Note: the PDK is modified. The flow below ran on IHP SG13G2 with a modified .lib file, in which the cells' delays, pin capacitances and power were randomly rescaled. The results are therefore not those of the original IHP SG13G2. The other PDK files (.lef, .gds, wire RC) are unchanged.

File: config.mk
export PLATFORM = ihp-sg13g2
export DESIGN_NAME = if_fetch_stage
export DESIGN_NICKNAME = d
export VERILOG_FILES = /design/src/rtl/if_fetch_stage.sv
export SDC_FILE = /design/constraint.sdc
export NUM_CORES = 1
export LEC_CHECK = 0
export BUFFER_PORTS_ARGS = -buffer_cell sg13g2_buf_2
export CORE_ASPECT_RATIO = 0.6
export CORE_UTILIZATION = 43
export CTS_CLUSTER_DIAMETER = 120
export DETAILED_ROUTE_END_ITERATION = 8
export HOLD_SLACK_MARGIN = 0.02
export LIB_FILES = /design/modified/sg13g2_stdcell_typ_1p20V_25C.lib
export PLACE_DENSITY = 0.72
export SLEW_MARGIN = 20
export SYNTH_ARGS = -nofsm -noshare
export SYNTH_HDL_FRONTEND = slang
export SYNTH_SLANG_ARGS = --single-unit
export TNS_END_PERCENT = 10
File: constraint.sdc
create_clock -name clk -period 3 [get_ports clk]
set_input_delay 0.3 -clock clk [delete_from_list [all_inputs] [get_ports clk]]
set_output_delay 0.3 -clock clk [all_outputs]
set_load 0.02 [all_outputs]
File: src/rtl/if_fetch_stage.sv
`default_nettype none
// ============================================================================
// Module   : if_fetch_stage
// Purpose  : Instruction-fetch stage of the 5-stage MIPS pipeline. Owns the
//            program counter, selects the next PC from the redirect sources
//            (exception entry, ERET, JR, branch, jump, sequential), drives the
//            instruction-memory address and presents the fetched instruction
//            to the IF/ID register. It detects fetch address errors (AdEL),
//            suppresses fetch until the exception is taken, and keeps
//            saturating stall/redirect counters for debug.
// Ports    : clk, rst (sync, active-high)
//            Flush_Data, Flush_Ctrl  - stall requests from the hazard unit
//            EXC_req, ERET, JR, Flag_Branch, J - redirect requests
//            EPC_in, JR_target, Branch_target, J_target - redirect targets
//            instr_in    - imem read data (combinational from imem_addr)
//            imem_addr   - current PC
//            PC_out      - PC+4 of the fetched instruction
//            instr_out   - fetched instruction or NOP
//            OPC_out     - PC of the fetched instruction
//            EXCCODE_out - 0 none, 4 AdEL on fetch
//            fetch_valid - instr_out carries a real fetch
//            stall_cnt, redirect_cnt - saturating debug counters
// Revision : 1.0 - initial release
// ============================================================================
module if_fetch_stage #(
    parameter logic [31:0] RESET_PC   = 32'h0000_3000,
    parameter logic [31:0] EXC_ENTRY  = 32'h0000_4180,
    parameter logic [31:0] IMEM_BASE  = 32'h0000_3000,
    parameter logic [31:0] IMEM_BYTES = 32'h0000_1000
) (
    input  logic        clk,
    input  logic        rst,
    input  logic        Flush_Data,
    input  logic        Flush_Ctrl,
    input  logic        EXC_req,
    input  logic        ERET,
    input  logic        JR,
    input  logic        Flag_Branch,
    input  logic        J,
    input  logic [31:0] EPC_in,
    input  logic [31:0] JR_target,
    input  logic [31:0] Branch_target,
    input  logic [31:0] J_target,
    input  logic [31:0] instr_in,
    output logic [31:0] imem_addr,
    output logic [31:0] PC_out,
    output logic [31:0] instr_out,
    output logic [31:0] OPC_out,
    output logic [4:0]  EXCCODE_out,
    output logic        fetch_valid,
    output logic [31:0] stall_cnt,
    output logic [31:0] redirect_cnt
);

    localparam logic [1:0]  S_BOOT     = 2'd0;
    localparam logic [1:0]  S_RUN      = 2'd1;
    localparam logic [1:0]  S_EXC_WAIT = 2'd2;

    localparam logic [31:0] c_NOP      = 32'h0000_0000;
    localparam logic [4:0]  c_EXC_NONE = 5'd0;
    localparam logic [4:0]  c_EXC_ADEL = 5'd4;
    // Window end computed in 33 bits so a window touching 2^32 cannot wrap.
    localparam logic [32:0] c_IMEM_END = {1'b0, IMEM_BASE} + {1'b0, IMEM_BYTES};

    logic [1:0]  r_state;
    logic [31:0] r_pc;
    logic [31:0] r_stall_cnt;
    logic [31:0] r_redirect_cnt;

    logic [1:0]  w_state_nxt;
    logic [31:0] w_pc_nxt;
    logic        w_stall_inc;
    logic        w_redir_inc;
    logic        w_fetch_err;
    logic        w_stall;

    assign w_stall     = Flush_Data | Flush_Ctrl;
    assign w_fetch_err = (r_pc[1:0] != 2'b00)
                       || ({1'b0, r_pc} <  {1'b0, IMEM_BASE})
                       || ({1'b0, r_pc} >= c_IMEM_END);

    // ------------------------------------------------------------------
    // Fetch-side outputs: purely combinational from PC, state, instr_in
    // ------------------------------------------------------------------
    always_comb begin
        imem_addr   = r_pc;
        PC_out      = r_pc + 32'd4;
        OPC_out     = r_pc;
        instr_out   = c_NOP;
        EXCCODE_out = c_EXC_NONE;
        fetch_valid = 1'b0;
        if (r_state == S_RUN) begin
            // A faulting fetch is still "valid": it carries the AdEL code
            // down the pipe so the exception is raised in order.
            fetch_valid = 1'b1;
            if (w_fetch_err) begin
                EXCCODE_out = c_EXC_ADEL;
            end else begin
                instr_out = instr_in;
            end
        end
    end

    // ------------------------------------------------------------------
    // Next-state / next-PC selection
    // ------------------------------------------------------------------
    always_comb begin
        w_state_nxt = r_state;
        w_pc_nxt    = r_pc;
        w_stall_inc = 1'b0;
        w_redir_inc = 1'b0;
        case (r_state)
            S_BOOT: begin
                w_state_nxt = S_RUN;
            end
            S_RUN: begin
                // Redirects take priority over stalls: IF/ID bubbles the
                // slot on a redirect regardless of flush, so nothing is lost.
                if (EXC_req) begin
                    w_pc_nxt    = EXC_ENTRY;
                    w_redir_inc = 1'b1;
                end else if (ERET) begin
                    w_pc_nxt    = EPC_in;
                    w_redir_inc = 1'b1;
                end else if (JR) begin
                    w_pc_nxt    = JR_target;
                    w_redir_inc = 1'b1;
                end else if (Flag_Branch) begin
                    w_pc_nxt    = Branch_target;
                    w_redir_inc = 1'b1;
                end else if (J) begin
                    w_pc_nxt    = J_target;
                    w_redir_inc = 1'b1;
                end else if (w_stall) begin
                    // Stalled faulting fetch stays in RUN so it is
                    // re-presented once the stall releases.
                    w_stall_inc = 1'b1;
                end else if (w_fetch_err) begin
                    w_state_nxt = S_EXC_WAIT;
                end else begin
                    w_pc_nxt = r_pc + 32'd4;
                end
            end
            S_EXC_WAIT: begin
                // Only the exception entry or a return can resume fetch.
                if (EXC_req) begin
                    w_pc_nxt    = EXC_ENTRY;
                    w_state_nxt = S_RUN;
                    w_redir_inc = 1'b1;
                end else if (ERET) begin
                    w_pc_nxt    = EPC_in;
                    w_state_nxt = S_RUN;
                    w_redir_inc = 1'b1;
                end
            end
            default: begin
                w_state_nxt = S_BOOT;
                w_pc_nxt    = RESET_PC;
            end
        endcase
    end

    // ------------------------------------------------------------------
    // State, PC and saturating counters
    // ------------------------------------------------------------------
    always_ff @(posedge clk) begin
        if (rst) begin
            r_state        <= S_BOOT;
            r_pc           <= RESET_PC;
            r_stall_cnt    <= 32'd0;
            r_redirect_cnt <= 32'd0;
        end else begin
            r_state <= w_state_nxt;
            r_pc    <= w_pc_nxt;
            if (w_stall_inc && (r_stall_cnt != 32'hFFFF_FFFF)) begin
                r_stall_cnt <= r_stall_cnt + 32'd1;
            end
            if (w_redir_inc && (r_redirect_cnt != 32'hFFFF_FFFF)) begin
                r_redirect_cnt <= r_redirect_cnt + 32'd1;
            end
        end
    end

    assign stall_cnt    = r_stall_cnt;
    assign redirect_cnt = r_redirect_cnt;

endmodule
`default_nettype wire

File: ihp-sg13g2_excerpts/config.mk
# Excerpt of ihp-sg13g2/config.mk
# A value set with ?= is a default, which the design's own settings replace.
export DONT_USE_CELLS += \
sg13g2_lgcp_1 \
sg13g2_sighold \
sg13g2_slgcp_1 \
sg13g2_dfrbp_2
export IO_PLACER_V ?= Metal2
export IO_PLACER_H ?= Metal3
export CORE_MARGIN ?= 17.5
export PLACE_DENSITY ?= 0.65
export MIN_ROUTING_LAYER    ?= Metal2
export MAX_ROUTING_LAYER    ?= Metal5
File: ihp-sg13g2_excerpts/tech.lef
# Excerpt of ihp-sg13g2/lef/sg13g2_tech.lef
LAYER Metal1
  TYPE ROUTING ;
  DIRECTION HORIZONTAL ;
  PITCH 0.42 ;
  WIDTH 0.16 ;
END Metal1
LAYER Metal2
  TYPE ROUTING ;
  DIRECTION VERTICAL ;
  PITCH 0.48 ;
  WIDTH 0.20 ;
END Metal2
LAYER Metal3
  TYPE ROUTING ;
  DIRECTION HORIZONTAL ;
  PITCH 0.42 ;
  WIDTH 0.20 ;
END Metal3
LAYER Metal4
  TYPE ROUTING ;
  DIRECTION VERTICAL ;
  PITCH 0.48 ;
  WIDTH 0.20 ;
END Metal4
LAYER Metal5
  TYPE ROUTING ;
  DIRECTION HORIZONTAL ;
  PITCH 0.42 ;
  WIDTH 0.20 ;
END Metal5
# Excerpt of ihp-sg13g2/lef/sg13g2_stdcell.lef
SITE CoreSite
  CLASS CORE ;
  SIZE 0.48 BY 3.78 ;
END CoreSite
File: ihp-sg13g2_excerpts/setRC.tcl
# Excerpt of ihp-sg13g2/setRC.tcl
# kohm/um and pF/um, for estimates until the routed wires are extracted.
set_layer_rc -layer Metal2 -resistance 2.53519E-03 -capacitance 1.69121E-04
set_layer_rc -layer Metal3 -resistance 1.54329E-03 -capacitance 1.82832E-04
set_layer_rc -layer Metal4 -resistance 6.31424E-04 -capacitance 1.66454E-04
set_layer_rc -layer Metal5 -resistance 6.84051E-04 -capacitance 8.57431E-05
set_wire_rc -signal -resistance 2.07259E-03 -capacitance 1.73072E-04
set_wire_rc -clock -resistance 2.48603E-03 -capacitance 1.44812E-04
File: ihp-sg13g2_excerpts/modified/cells.lib
/* Modified .lib (not the original IHP SG13G2 values) */
/* Excerpt of the modified library that the flow read. Cells: for some kinds of gate, the type with
   the most total area after synthesis of the first run. Some cells of the worst setup path after
   synthesis of the first run are included. Some of that path's arcs have their delay table, with
   only the index points near the path's slews and loads. Further tables are examples, with their
   first few index points only. Everything else is left out. */
/* /design/modified/sg13g2_stdcell_typ_1p20V_25C.lib (modified) */
library (sg13g2_stdcell_typ_1p20V_25C) {
  delay_model : table_lookup;
  capacitive_load_unit (1,pf);
  leakage_power_unit : "1pW";
  time_unit : "1ns";
  voltage_unit : "1V";
  nom_voltage : 1.2;
  power_lut_template (POWER_7x7ds1) {
    variable_1 : input_transition_time;
    variable_2 : total_output_net_capacitance;
  }
  lu_table_template (TIMING_DELAY_7x7ds1) {
    variable_1 : input_net_transition;
    variable_2 : total_output_net_capacitance;
  }
  power_lut_template (passive_POWER_7x1ds1) {
    variable_1 : input_transition_time;
  }
  cell (sg13g2_a21oi_1) {
    area : 9.072;
    cell_leakage_power : 154.544;
    pin (Y) {
      direction : "output";
      function : "!((A1*A2)+B1)";
      timing () {
        related_pin : "A1";
        timing_sense : negative_unate;
        timing_type : combinational;
        cell_rise (TIMING_DELAY_7x7ds1) {
          index_1 ("0.0186, 0.0966");
          index_2 ("0.001, 0.0234, 0.039");
          values ( \
            "0.032368, 0.123305, 0.185428", \
            "0.050127, 0.145702, 0.208117" \
          );
        }
      }
    }
    pin (A1) {
      direction : "input";
      capacitance : 0.00340573;
      rise_capacitance : 0.00337409;
      fall_capacitance : 0.00343737;
    }
    pin (A2) {
      direction : "input";
      capacitance : 0.00344592;
      rise_capacitance : 0.00349828;
      fall_capacitance : 0.00339357;
    }
    pin (B1) {
      direction : "input";
      capacitance : 0.00325247;
      rise_capacitance : 0.00333214;
      fall_capacitance : 0.0031728;
    }
  }
  cell (sg13g2_and2_1) {
    area : 9.072;
    cell_leakage_power : 229.809;
    pin (X) {
      direction : "output";
      function : "(A*B)";
    }
    pin (A) {
      direction : "input";
      capacitance : 0.00353416;
      rise_capacitance : 0.00353667;
      fall_capacitance : 0.00353163;
    }
    pin (B) {
      direction : "input";
      capacitance : 0.00352521;
      rise_capacitance : 0.0035994;
      fall_capacitance : 0.00345101;
    }
  }
  cell (sg13g2_and3_1) {
    area : 12.7008;
    pin (X) {
      direction : "output";
      function : "(A*B*C)";
      timing () {
        related_pin : "C";
        timing_sense : positive_unate;
        timing_type : combinational;
        cell_rise (TIMING_DELAY_7x7ds1) {
          index_1 ("0.174, 0.3294");
          index_2 ("0.001, 0.0234, 0.039");
          values ( \
            "0.152779, 0.230248, 0.274508", \
            "0.18448, 0.264937, 0.309197" \
          );
        }
      }
    }
    pin (A) {
      direction : "input";
      capacitance : 0.00352465;
      rise_capacitance : 0.00351475;
      fall_capacitance : 0.00353453;
    }
    pin (B) {
      direction : "input";
      capacitance : 0.00349503;
      rise_capacitance : 0.00355358;
      fall_capacitance : 0.00343648;
    }
    pin (C) {
      direction : "input";
      capacitance : 0.00350625;
      rise_capacitance : 0.00358149;
      fall_capacitance : 0.00343101;
    }
  }
  cell (sg13g2_buf_1) {
    area : 7.2576;
    cell_leakage_power : 93.7694;
    pin (X) {
      direction : "output";
      function : "A";
      timing () {
        related_pin : "A";
        timing_sense : positive_unate;
        timing_type : combinational;
        cell_rise (TIMING_DELAY_7x7ds1) {
          index_1 ("0.0186, 0.0966, 0.174");
          index_2 ("0.0234, 0.039");
          values ( \
            "0.0726485, 0.100101", \
            "0.0940136, 0.121511", \
            "0.107591, 0.135036" \
          );
        }
      }
    }
    pin (A) {
      direction : "input";
      capacitance : 0.00310084;
      rise_capacitance : 0.00314104;
      fall_capacitance : 0.00306065;
    }
  }
  cell (sg13g2_dfrbpq_1) {
    area : 48.9888;
    cell_leakage_power : 439.044;
    pin (Q) {
      direction : "output";
      function : "IQ";
      timing () {
        related_pin : "CLK";
        timing_sense : non_unate;
        timing_type : rising_edge;
        cell_rise (TIMING_DELAY_7x7ds1) {
          index_1 ("0.0186, 0.0966, 0.174");
          index_2 ("0.039, 0.0648, 0.108");
          values ( \
            "0.196005, 0.249189, 0.33765", \
            "0.224319, 0.277238, 0.365758", \
            "0.243217, 0.296127, 0.384619" \
          );
        }
      }
    }
    pin (CLK) {
      direction : "input";
      capacitance : 0.00415452;
      rise_capacitance : 0.00445403;
      fall_capacitance : 0.0038051;
      internal_power () {
        rise_power (passive_POWER_7x1ds1) {
          index_1 ("0.0186, 0.0966");
          values ( \
            "0.00972118, 0.00938124" \
          );
        }
      }
    }
    pin (D) {
      direction : "input";
      capacitance : 0.00212943;
      rise_capacitance : 0.00211429;
      fall_capacitance : 0.00214458;
    }
    pin (RESET_B) {
      direction : "input";
      capacitance : 0.00762999;
      rise_capacitance : 0.00764488;
      fall_capacitance : 0.00761757;
    }
    ff (IQ,IQN) {
      clear : "RESET_B'";
      clocked_on : "CLK";
      next_state : "D";
    }
  }
  cell (sg13g2_inv_1) {
    area : 5.4432;
    cell_leakage_power : 69.3035;
    pin (Y) {
      direction : "output";
      function : "!(A)";
      timing () {
        related_pin : "A";
        timing_sense : negative_unate;
        timing_type : combinational;
        cell_rise (TIMING_DELAY_7x7ds1) {
          index_1 ("0.0186, 0.0966");
          index_2 ("0.001, 0.0234");
          values ( \
            "0.0185082, 0.0764072", \
            "0.0358501, 0.114641" \
          );
        }
      }
    }
    pin (A) {
      direction : "input";
      capacitance : 0.00349829;
      rise_capacitance : 0.00356142;
      fall_capacitance : 0.00343517;
    }
  }
  cell (sg13g2_mux2_1) {
    area : 18.144;
    cell_leakage_power : 221.705;
    pin (X) {
      direction : "output";
      function : "(!S*A0)+(S*A1)";
      timing () {
        related_pin : "A0";
        timing_sense : positive_unate;
        timing_type : combinational;
        cell_rise (TIMING_DELAY_7x7ds1) {
          index_1 ("0.0186, 0.0966");
          index_2 ("0.001, 0.0234");
          values ( \
            "0.074652, 0.141382", \
            "0.108209, 0.175254" \
          );
        }
      }
    }
    pin (A0) {
      direction : "input";
      capacitance : 0.00392058;
      rise_capacitance : 0.00398044;
      fall_capacitance : 0.00386069;
    }
    pin (A1) {
      direction : "input";
      capacitance : 0.0040673;
      rise_capacitance : 0.00412693;
      fall_capacitance : 0.00400767;
    }
    pin (S) {
      direction : "input";
      capacitance : 0.00712094;
      rise_capacitance : 0.00718619;
      fall_capacitance : 0.00705568;
    }
  }
  cell (sg13g2_nand2_1) {
    area : 7.2576;
    cell_leakage_power : 135.68;
    pin (Y) {
      direction : "output";
      function : "!(A*B)";
      timing () {
        related_pin : "B";
        timing_sense : negative_unate;
        timing_type : combinational;
        cell_fall (TIMING_DELAY_7x7ds1) {
          index_1 ("0.0186, 0.0966");
          index_2 ("0.001, 0.0234");
          values ( \
            "0.0252438, 0.092286", \
            "0.04298, 0.118843" \
          );
        }
      }
    }
    pin (A) {
      direction : "input";
      capacitance : 0.00366513;
      rise_capacitance : 0.0037181;
      fall_capacitance : 0.00361216;
    }
    pin (B) {
      direction : "input";
      capacitance : 0.00378221;
      rise_capacitance : 0.00393196;
      fall_capacitance : 0.00363245;
    }
  }
  cell (sg13g2_nor2_1) {
    area : 7.2576;
    cell_leakage_power : 104.484;
    pin (Y) {
      direction : "output";
      function : "!(A+B)";
      internal_power () {
        related_pin : "B";
        rise_power (POWER_7x7ds1) {
          index_1 ("0.0186, 0.0966");
          index_2 ("0.001, 0.0234, 0.039");
          values ( \
            "0.0019538, 0.00231924, 0.00232143", \
            "0.00188083, 0.00209769, 0.00212875" \
          );
        }
      }
    }
    pin (A) {
      direction : "input";
      capacitance : 0.00316231;
      rise_capacitance : 0.00313267;
      fall_capacitance : 0.00319195;
    }
    pin (B) {
      direction : "input";
      capacitance : 0.00303582;
      rise_capacitance : 0.00311248;
      fall_capacitance : 0.00295915;
    }
  }
  cell (sg13g2_nor3_1) {
    area : 9.072;
    pin (Y) {
      direction : "output";
      function : "!(A+B+C)";
      timing () {
        related_pin : "B";
        timing_sense : negative_unate;
        timing_type : combinational;
        cell_rise (TIMING_DELAY_7x7ds1) {
          index_1 ("0.0186, 0.0966");
          index_2 ("0.001, 0.0234");
          values ( \
            "0.0606295, 0.22964", \
            "0.0820105, 0.25406" \
          );
        }
      }
    }
    pin (A) {
      direction : "input";
      capacitance : 0.00313142;
      rise_capacitance : 0.00308894;
      fall_capacitance : 0.00317389;
    }
    pin (B) {
      direction : "input";
      capacitance : 0.00314315;
      rise_capacitance : 0.00313316;
      fall_capacitance : 0.00315316;
    }
    pin (C) {
      direction : "input";
      capacitance : 0.00301471;
      rise_capacitance : 0.00309523;
      fall_capacitance : 0.00293419;
    }
  }
  cell (sg13g2_o21ai_1) {
    area : 9.072;
    cell_leakage_power : 153.234;
    pin (Y) {
      direction : "output";
      function : "!((A1+A2)*B1)";
      timing () {
        related_pin : "A1";
        timing_sense : negative_unate;
        timing_type : combinational;
        cell_rise (TIMING_DELAY_7x7ds1) {
          index_1 ("0.0186, 0.0966, 0.174");
          index_2 ("0.001, 0.0234, 0.039");
          values ( \
            "0.043447, 0.145358, 0.21514", \
            "0.0619764, 0.166421, 0.236387", \
            "0.0740246, 0.184447, 0.254669" \
          );
        }
      }
    }
    pin (A1) {
      direction : "input";
      capacitance : 0.00397843;
      rise_capacitance : 0.00408773;
      fall_capacitance : 0.00386913;
    }
    pin (A2) {
      direction : "input";
      capacitance : 0.00394191;
      rise_capacitance : 0.0041625;
      fall_capacitance : 0.00372132;
    }
    pin (B1) {
      direction : "input";
      capacitance : 0.00378736;
      rise_capacitance : 0.00389355;
      fall_capacitance : 0.00368118;
    }
  }
  cell (sg13g2_or2_1) {
    area : 9.072;
    cell_leakage_power : 124.087;
    pin (X) {
      direction : "output";
      function : "(A+B)";
      timing () {
        related_pin : "A";
        timing_sense : positive_unate;
        timing_type : combinational;
        cell_rise (TIMING_DELAY_7x7ds1) {
          index_1 ("0.0186, 0.0966");
          index_2 ("0.001, 0.0234, 0.039");
          values ( \
            "0.0546757, 0.118671, 0.160801", \
            "0.0907245, 0.155227, 0.197409" \
          );
        }
      }
    }
    pin (A) {
      direction : "input";
      capacitance : 0.00360437;
      rise_capacitance : 0.00359058;
      fall_capacitance : 0.00361816;
    }
    pin (B) {
      direction : "input";
      capacitance : 0.0033538;
      rise_capacitance : 0.00342948;
      fall_capacitance : 0.00327809;
    }
  }
  cell (sg13g2_tiehi) {
    area : 7.2576;
    cell_leakage_power : 55.1628;
    pin (L_HI) {
      direction : "output";
      function : "1";
    }
  }
  cell (sg13g2_xnor2_1) {
    area : 14.5152;
    cell_leakage_power : 270.726;
    pin (Y) {
      direction : "output";
      function : "!(A^B)";
      timing () {
        related_pin : "B";
        timing_sense : non_unate;
        timing_type : combinational;
        cell_rise (TIMING_DELAY_7x7ds1) {
          index_1 ("0.0186, 0.0966");
          index_2 ("0.001, 0.0234");
          values ( \
            "0.044783, 0.1712", \
            "0.0716671, 0.205412" \
          );
        }
      }
      internal_power () {
        related_pin : "B";
        rise_power (POWER_7x7ds1) {
          index_1 ("0.0186, 0.0966, 0.174");
          index_2 ("0.001, 0.0234, 0.039");
          values ( \
            "0.00723874, 0.00720866, 0.00704443", \
            "0.0069319, 0.00707536, 0.0070405", \
            "0.00693698, 0.00708804, 0.007038" \
          );
        }
      }
    }
    pin (A) {
      direction : "input";
      capacitance : 0.00590288;
      rise_capacitance : 0.00593773;
      fall_capacitance : 0.00586803;
    }
    pin (B) {
      direction : "input";
      capacitance : 0.00534273;
      rise_capacitance : 0.00536509;
      fall_capacitance : 0.00532036;
    }
  }
}
The following results are with the modified .lib, not the original.
Yosys cells after proc, flatten, opt, wreduce, memory -nomap -nowiden
Cells that the tools add are included.
{ "totals": {"register_bits": 98, "in_bits": 169, "out_inout_bits": 198, "elab_cells": 73} }
{ "op_classes": {"add_sub_neg": 3, "n_lt_le_gt_ge": 2, "eq_ne": 14, "n_mux": 40, "bitwise": 2, "reduce_logical": 8} }
{ "ops": {"columns": ["operator", "n"], "rows": [
  ["32-bit two-way mux", 11],
  ["32-bit case mux with 3 select lines", 1],
  ["32-bit by 1-bit adder with 32-bit output, second input constant", 2],
  ["32-bit inequality test, second input constant", 2],
  ["32-bit by 3-bit adder with 32-bit output, second input constant", 1],
  ["32-bit by 15-bit greater-or-equal comparator with 1-bit output, second input constant", 1],
  ["32-bit by 14-bit less-than comparator with 1-bit output, second input constant", 1],
  ["2-bit two-way mux", 9],
  ["1-bit two-way mux", 15],
  ["2-bit inequality test, second input constant", 7],
  ["7-bit inequality test, second input constant", 2],
  ["8-bit AND reduction", 1],
  ["3-bit two-way mux", 2],
  ["2-bit case mux with 3 select lines", 1],
  ["4-bit AND reduction", 1],
  ["3-bit inequality test, second input constant", 1],
  ["2-bit by 1-bit equality test with 1-bit output, second input constant", 1],
  ["2-bit equality test, second input constant", 1],
  ["1-bit logical AND", 2],
  ["2-bit logical NOT", 1],
  ["1-bit logical OR", 2],
  ["1-bit case mux with 2 select lines", 1],
  ["2-bit nonzero test", 1],
  ["1-bit NOT", 1],
  ["1-bit bitwise OR", 1]
]} }

Longest topological paths before layout
Gate-level depths: netlist of the first run.
{ "depth": {"depth_word": 11, "depth_mapped": 11, "depth_no_buf": 7} }

Worst setup path before layout of the first run
OpenSTA, ideal clock, no wires.
{ "synth_timing": {"path_kind": "register to output", "from": "register r_pc[3] (netlist: OPC_out[3])", "to": "output PC_out[28]", "arrival_time_ns": 1.190, "path_slack_ns": 1.510, "path_stages_with_launch": 8, "cell_sequence": "dfrbpq_1 and4_1 buf_1 nand3_1 nor3_1 and3_1 nand2_1 xnor2_1"} }
{ "synth_via": {"elab_chain_len": 1} }
{ "synth_lines": {"columns": ["item", "line_no", "rtl"], "rows": [
  ["start: declaration", "66", "logic [31:0] r_pc;"],
  ["start signal: assignment", "174", "r_pc <= w_pc_nxt;"],
  ["32-bit by 3-bit adder with 32-bit output", "87", "PC_out = r_pc + 32'd4;"],
  ["end: declaration", "46", "output logic [31:0] PC_out,"]
]} }
No other way between the ends.

Final worst setup path of the first run
{ "layout_timing": {"from": "register r_pc[26] (netlist: OPC_out[26])", "to": "output instr_out[11]"} }
{ "layout_via": {"elab_chain_len": 5, "elab_cells_between_ends": 6, "classes_between": "2 x order compare; 2 x mux; 2 x reduce/logical"} }
{ "layout_lines": {"columns": ["item", "line_no", "rtl"], "rows": [
  ["32-bit by 14-bit less-than comparator with 1-bit output", "79", "|| ({1'b0, r_pc} < {1'b0, IMEM_BASE})"],
  ["1-bit logical OR", "79", null],
  ["1-bit logical OR (*)", "80", "|| ({1'b0, r_pc} >= c_IMEM_END);"],
  ["32-bit two-way mux (*)", "96", "if (w_fetch_err) begin"],
  ["32-bit two-way mux (*)", "92", "if (r_state == S_RUN) begin"],
  ["end: declaration", "47", "output logic [31:0] instr_out,"]
]} }
Every way passes the cells marked *; elsewhere a longest branch is shown, timed or not.

The excerpt's cells in the synthesized netlist of the first run
{ "synth_cell_usage": {"columns": ["lib_cell", "n", "total_area_um2"], "rows": [
  ["dfrbpq_1", 98, 4800.9],
  ["xnor2_1", 60, 870.9],
  ["nor2_1", 110, 798.3],
  ["buf_1", 97, 704.0],
  ["o21ai_1", 68, 616.9],
  ["nand2_1", 82, 595.1],
  ["a21oi_1", 61, 553.4],
  ["and2_1", 47, 426.4],
  ["nor3_1", 45, 408.2],
  ["inv_1", 46, 250.4],
  ["or2_1", 18, 163.3],
  ["mux2_1", 8, 145.2],
  ["and3_1", 11, 139.7],
  ["tiehi", 1, 7.3],
  ["other types (20)", 236, 2795.1],
  ["total", 988, 13275.1]
]} }

Worst setup path after synthesis of the first run, arc by arc
OpenSTA, ideal clock, no wires.
{ "synth_launch": {"path_kind": "register to output", "launch_clock_arrival_ns": 0.0000} }
{ "synth_arcs": {"columns": ["lib_cell", "pins", "edge_in_out", "input_transition_ns", "load_pF", "cell_delay_ns"], "rows": [
  ["dfrbpq_1", "CLK -> Q", "rise -> rise", 0.0000, 0.0481, 0.2080],
  ["and4_1", "B -> X", "rise -> rise", 0.1494, 0.0031, 0.1812],
  ["buf_1", "A -> X", "rise -> rise", 0.0412, 0.0346, 0.0986],
  ["nand3_1", "B -> Y", "rise -> fall", 0.0939, 0.0090, 0.0934],
  ["nor3_1", "B -> Y", "fall -> rise", 0.0843, 0.0160, 0.1938],
  ["and3_1", "C -> X", "rise -> rise", 0.2034, 0.0129, 0.2002],
  ["nand2_1", "B -> Y", "rise -> fall", 0.0719, 0.0053, 0.0514],
  ["xnor2_1", "B -> Y", "fall -> rise", 0.0462, 0.0200, 0.1637]
]} }
{ "synth_path_end": {"arrival_time_ns": 1.1904, "required_ns": 2.7000, "path_slack_ns": 1.5096} }

The following results are with the modified .lib, not the original.
==> metrics.csv, run 1 <==
stage;metric;value;unit
status;outcome;finished, violations left;
status;failed_checks;max-fanout violations;
synth;syn_area;13300;sq um
layout;fraction_of_layout_instances_using_a_drive_strength_above_1;27.5;%
synth;synthTopCellsByArea;dfrbpq_1, xnor2_1, nor2_1, buf_1, o21ai_1;
drt;wl_per_cell;30.2;um
critical_path;worst_path_largest_cell_delay;0.23;ns
cts;cts_tree;built;
layout;mostFrequentLayoutCells;buf_2, nor2_1, dfrbpq_1, tiehi, nand2_1;
sta;post-route-min-period;2.10;ns
min_path;holdPathEnd;redirect_cnt[31]$_SDFFE_PP0P_;
critical_path;slowest_stage;and2_1;
sta;fin_setup_tns;0;ns
drt;detailedRoute.firstIterationViolations;568;
layout;final_nets;1610;
sta;drv_fanout;1;
drt;drt_drc_violations_left;0;
die;boundaryPins;367;
global_route;groute.layer.metal3.usage;21.6;%
sta;finalSetupViolCount;0;
power_and_ir_drop;power-per-cell-area;223;nW/um^2
placed_design;globalplace.congestion;0.558;
synth;synth_sequential_area_ratio;36.2;%
critical_path;worst-endpoint-required;2.70;ns
sta;timing.slew.headroom;84.8;%
die;core-area;30000;sq um
run;maxCapViolations;0;
sta;finalHoldViolations;0;
die;dieWidth;262;um
power_and_ir_drop;leakagePower;0.817;uW
drt;drt_wl_total;43.9;mm
sta;rsz0062_at_grt;false;
synth;ys.flop_type;dfrbpq_1;
drt;remaining_antenna_violation_count;0;
cts;cts.sink_count;98;
layout;n_antenna_cell;0;
sta;finalCritPeriodShare;69.9;%
layout;area_occupied_by_registers;4800;sq um
global_route;busiest_layer;Metal2;
cts;cts.reportedPaths.clkPinSlew;0.02;ns
die;die-height;171;um
synth;flop_and_latch_count_out_of_synthesis;98;
critical_path;reg2reg_setup_slack;1.27;ns
global_route;grtUsageTotal;12.5;%
min_path;hold-path-cell-count;2;
layout;multi_input_area;7390;sq um
critical_path;cp.arrival;1.80;ns
cts;cts_repair_resize_count;0;
cts;worstSkewPairLatency;0.21;ns
power_and_ir_drop;peakVddDrop;2.94;mV
synth;synth_area_per_cell;13.4;sq um
drt;drt_pre_antenna_iters;5;
layout;layout.cells.most_common;buf_2;
cts;cts_inserted_buffers;17;
critical_path;cp_buf_inv_count;5;
cts;cts.htree.levels;4;
min_path;worst_hold_path_type;reg -> reg;
die;row_count;35;
global_route;grt.overflow.total;0;
placed_design;dp_hpwl;37.2;mm
drt;post_drt_via_cell_ratio;5.77;
global_route;grt_pass1_vias;8366;
sta;slew_viol_final;0;
cts;post_cts_hold_buffer_count;0;
global_route;grt_first_pass_wirelength;63.6;mm
critical_path;most_prevalent_standard_cell_on_the_critical_path;buf_1;
die;nWellTaps;0;
synth;gate_count_after_technology_mapping;988;
drt;routed-via-count;8388;
min_path;hp-start;redirect_cnt[31]$_SDFFE_PP0P_;
global_route;antenna_violations_before_repair;0;
critical_path;worstPathCellList;nor4_1 > nand4_1 > nor3_1 > and2_1 > buf_1 > buf_1 > buf_1 > buf_1 > and2_1 > buf_2;
layout;nFillCells;1714;
global_route;grt_use_metal2;28.8;%
critical_path;startpoint_type;flip-flop;
critical_path;worst_r2r_startpoint;OPC_out[26]$_SDFFE_PP0P_;
synth;ys_types;34;
critical_path;worst_setup_path_end_kind;output port;
synth;synth_area_leader_cell;dfrbpq_1;
die;floorplan.die_area;44800;sq um
cts;clk_path_buf_depth;2;
cts;post_cts.repair.setup_buffers;0;
layout;areaGrowthSynthToFinish;35.0;%
die;initial_utilization;44.3;%
critical_path;cp_class;reg -> out;
global_route;pin_count_of_the_biggest_net_entering_global_routing;17;
synth;yosysWarningCount;1;
power_and_ir_drop;post-layout-total-power;3990;uW
sta;fmax;477;MHz
critical_path;worst_path_top_cell_family_by_delay;simple AND/OR/NAND/NOR gates;
global_route;grt_use_metal4;0.179;%
critical_path;timing.reg2reg.worst_path_depth;9;
placed_design;numPortBuffers;362;
sta;fin_skew;0.00563;ns
sta;tightestPinTransition;0.381;ns
critical_path;path_max_fanout;8;
critical_path;worstReg2RegEnd;OPC_out[7]$_SDFFE_PP0P_;
cts;root_buffer;buf_8;
synth;yosys.area.top_type_share;36.2;%
==> flip-flops by register name (all words and copies together) (netlist names) <==
| name | count |
|---|---|
| redirect_cnt | 32 |
| OPC_out | 32 |
| stall_cnt | 32 |
| r_state | 2 |
==> cell families (layout without fill, tap and decap cells) <==
logic type | after synthesis | after routing | share of synthesized area (%)
AND/OR/NAND/NOR | 457 | 457 | 31.3
other | 2 | 102 | 0.109
AO/OA/AOI/OAI | 186 | 186 | 14.3
multiplexers | 8 | 8 | 1.09
buffers and inverters | 154 | 519 | 8.04
flip-flops | 98 | 98 | 36.2
XOR/XNOR | 83 | 83 | 9.08
==> synthesized netlist by cell type, types with 17 or more instances <==
master,count
buf_1,97
nand4_1,26
and2_1,47
or2_1,18
dfrbpq_1,98
nor2_1,110
nand2_1,82
a22oi_1,23
nand3_1,31
and4_1,17
a221oi_1,23
xnor2_1,60
a21oi_1,61
inv_1,46
nor3_1,45
xor2_1,23
nor4_1,22
o21ai_1,68
nand2b_1,18
==> final cells by class <==
class                           count  share of cell area (%)
Sequential cell                    98                    26.8
Inverter                           47                    1.44
Tie cell                          102                    4.13
Timing Repair Buffer              441                    21.5
Multi-Input combinational cell    734                    41.2
Clock buffer                       31                    4.89
==> worst register-to-register path, stage by stage, from the launching register on <==
cell,delay [ns]
dfrbpq_1,0.20
nor4_1,0.23
nand4_1,0.14
or4_1,0.29
and2_1,0.18
buf_1,0.11
buf_1,0.11
buf_1,0.11
or4_1,0.22
a21oi_1,0.06
==> routing by layer <==
metal | share of wire [%] | routed length (um)
Metal5 | 0.26 | 116
Metal4 | 3.7 | 1620
Metal3 | 48 | 21100
Metal2 | 48 | 21100
==> how the worst max path moves through the flow <==
stage	cells after the start	slack [ns]	endpoint	start
CTS	10	0.93	instr_out[28]	OPC_out[26]$_SDFFE_PP0P_
global placement	7	1.26	PC_out[28]	OPC_out[7]$_SDFFE_PP0P_
detailed placement	10	1.17	instr_out[28]	OPC_out[26]$_SDFFE_PP0P_
global route	10	0.79	instr_out[11]	OPC_out[26]$_SDFFE_PP0P_
finish	10	0.90	instr_out[11]	OPC_out[26]$_SDFFE_PP0P_
floorplan	7	1.51	PC_out[28]	OPC_out[3]$_SDFFE_PP0P_
==> metrics by stage <==
step           std cells  hold slack (ns)  setup slack (ns)  utilization [%]  instance area [sq um]
6_report            1453            0.230             0.902             59.8                  17900
2_1_floorplan       1088            0.252              1.51                -                  14000
5_1_grt             1453            0.235             0.792             59.8                  17900
3_3_place_gp        1422            0.224              1.26             56.9                  17000
4_1_cts             1453            0.225             0.926             59.8                  17900
3_5_place_dp        1422            0.226              1.17             56.9                  17000
==> power breakdown <==
part / internal (uW) / switching, uW
registers: 1610 / 56.8
clock network: 1110 / 546
logic: 270 / 405
(Power assumes the default switching activity.)
==> inputs of run 2 (changes only) <==
PLACE_DENSITY = 0.75   (was 0.72)
clock period = 1.8 ns   (was 3 ns; I/O delays follow)
The following results are with the modified .lib, not the original.
==> metrics.csv, run 2 (same netlist as run 1, synthesis figures left out) <==
stage;metric;value;unit
drt;post_drt_via_cell_ratio;5.72;
sta;timing.slew.headroom;82.9;%
critical_path;cp_class;reg -> out;
sta;finalHoldViolations;0;
cts;cts_tree;built;
cts;cts.sink_count;98;
global_route;grt.overflow.total;0;
drt;drt_pre_antenna_iters;4;
cts;worstSkewPairLatency;0.21;ns
sta;fmax;592;MHz
power_and_ir_drop;peakVddDrop;6.94;mV
global_route;grtUsageTotal;12.6;%
placed_design;globalplace.congestion;0.555;
power_and_ir_drop;share_seq_of_total_power;41.4;%
drt;remaining_antenna_violation_count;0;
drt;dr_wl_metal3;21.1;mm
cts;root_buffer;buf_8;
min_path;hp-start;EPC_in[16];
critical_path;startpoint_type;flip-flop;
critical_path;cp.arrival;1.51;ns
die;nWellTaps;0;
power_and_ir_drop;p_int;4990;uW
drt;wl_metal4;1.28;mm
die;floorplan.die_area;44800;sq um
power_and_ir_drop;power-per-cell-area;372;nW/um^2
placed_design;numPortBuffers;362;
global_route;antenna_violations_before_repair;0;
cts;clk_path_buf_depth;2;
sta;finalSetupViolCount;0;
drt;drt_wl_total;43.9;mm
drt;drt_drc_violations_left;0;
power_and_ir_drop;power.switching;1720;uW
sta;fin_setup_tns;0;ns
power_and_ir_drop;swShare;25.6;%
critical_path;worst-endpoint-required;1.62;ns
global_route;grt_pass1_vias;8335;
die;initial_utilization;44.3;%
power_and_ir_drop;clock_power_share;41.6;%
sta;tightestPinTransition;0.428;ns
global_route;grt_first_pass_wirelength;64.0;mm
placed_design;dp_hpwl;37.0;mm
drt;wl_per_cell;30.1;um
die;die-height;171;um
min_path;worst_hold_path_type;in -> reg;
layout;layout.cells.most_common;buf_2;
cts;post_cts.repair.setup_buffers;0;
die;dieWidth;262;um
layout;areaGrowthSynthToFinish;35.8;%
power_and_ir_drop;share_comb_of_total_power;17.0;%
sta;rsz0062_at_grt;false;
critical_path;path_max_fanout;8;
drt;detailedRoute.firstIterationViolations;626;
critical_path;worst_setup_path_end_kind;output port;
cts;cts.htree.levels;4;
sta;slew_viol_final;0;
die;row_count;35;
drt;routed-via-count;8340;
run;maxCapViolations;0;
sta;post-route-min-period;1.69;ns
cts;cts.reportedPaths.clkPinSlew;0.02;ns
global_route;pin_count_of_the_biggest_net_entering_global_routing;17;
layout;n_antenna_cell;0;
layout;final_nets;1616;
status;outcome;finished, violations left;
layout;fraction_of_layout_instances_using_a_drive_strength_above_1;28.2;%
power_and_ir_drop;post-layout-total-power;6700;uW
power_and_ir_drop;leakagePower;0.807;uW
critical_path;worst_r2r_startpoint;r_state[1]$_SDFFE_PP0P_;
layout;mostFrequentLayoutCells;buf_2, nor2_1, dfrbpq_1, tiehi, nand2_1;
layout;nFillCells;1744;
sta;finalCritPeriodShare;93.8;%
drt;metal2Wirelength;21.5;mm
die;core-area;30000;sq um
die;boundaryPins;367;
sta;fin_skew;0.00491;ns
sta;drv_fanout;1;
cts;cts_inserted_buffers;17;
critical_path;worstSetupStartpoint;OPC_out[3]$_SDFFE_PP0P_;
status;failed_checks;max-fanout violations;
==> run 2: cell count changes in the layout (fill, tap and decap cells not counted), sizes merged <==
| cell | previous run | this run |
|---|---|---|
| buf | 472 | 478 |
==> run 2: power by group through the flow <==
stage | logic, uW | clock network (uW) | registers (uW)
2_1_floorplan | 591 | 0 | 2790
3_3_place_gp | 1110 | 0 | 2780
3_5_place_dp | 1120 | 0 | 2790
4_1_cts | 1120 | 2830 | 2770
5_1_grt | 1220 | 2910 | 2780
6_report | 1140 | 2790 | 2770
==> run 2: cell type report <==
type | instances | area [sq um] | share of cell area (%)
Multi-Input combinational cell | 734 | 7430 | 41.2
Sequential cell | 98 | 4800 | 26.6
Timing Repair Buffer | 447 | 3920 | 21.7
Clock buffer | 31 | 876 | 4.86
Tie cell | 102 | 740 | 4.11
Inverter | 47 | 258 | 1.43
==> run 2: final timing paths <==
path,endpoint,cells past startpoint,slack (ns)
worst max-delay path,PC_out[28],8,0.11
worst min-delay path,OPC_out[16]$_SDFFE_PP0P_,3,0.12
worst max register to register,stall_cnt[11]$_SDFFE_PP0P_,10,0.35
worst min register to register,redirect_cnt[31]$_SDFFE_PP0P_,2,0.23
==> run 2: worst max-delay path, cell delays in order (launching register included) <==
cell	delay, ns
dfrbpq_1	0.24
and4_1	0.31
nand3_1	0.12
nor3_1	0.11
buf_1	0.11
and3_1	0.20
nand2_1	0.06
xnor2_1	0.09
buf_2	0.07
==> run 2: what timing repair did <==
item | in CTS | in global routing
gates resized for setup | 0 | 5
hold buffers | 0 | 0
setup endpoints to repair | 0 | 11
==> run 2: metrics by stage <==
stage               hold slack, ns  std cells  util [%]  setup slack, ns  area [sq um]
global route                 0.103       1459      60.1          0.00793         18000
finish                       0.119       1459      60.1            0.111         18000
detailed placement           0.228       1428      57.1            0.280         17100
CTS                          0.103       1459      60.0           0.0673         18000
global placement             0.229       1428      57.1            0.316         17100
floorplan                    0.252       1088         -            0.430         14000
==> run 2: layer usage <==
| layer | up-vias | global-route usage (%) | part of all wire (%) |
|---|---|---|---|
| Metal4 | 4 | 0.159 | 2.9 |
| Metal1 | 4276 | - | - |
| Metal5 | - | 0 | 0.096 |
| Metal2 | 3866 | 29.1 | 49 |
| Metal3 | 194 | 21.9 | 48 |
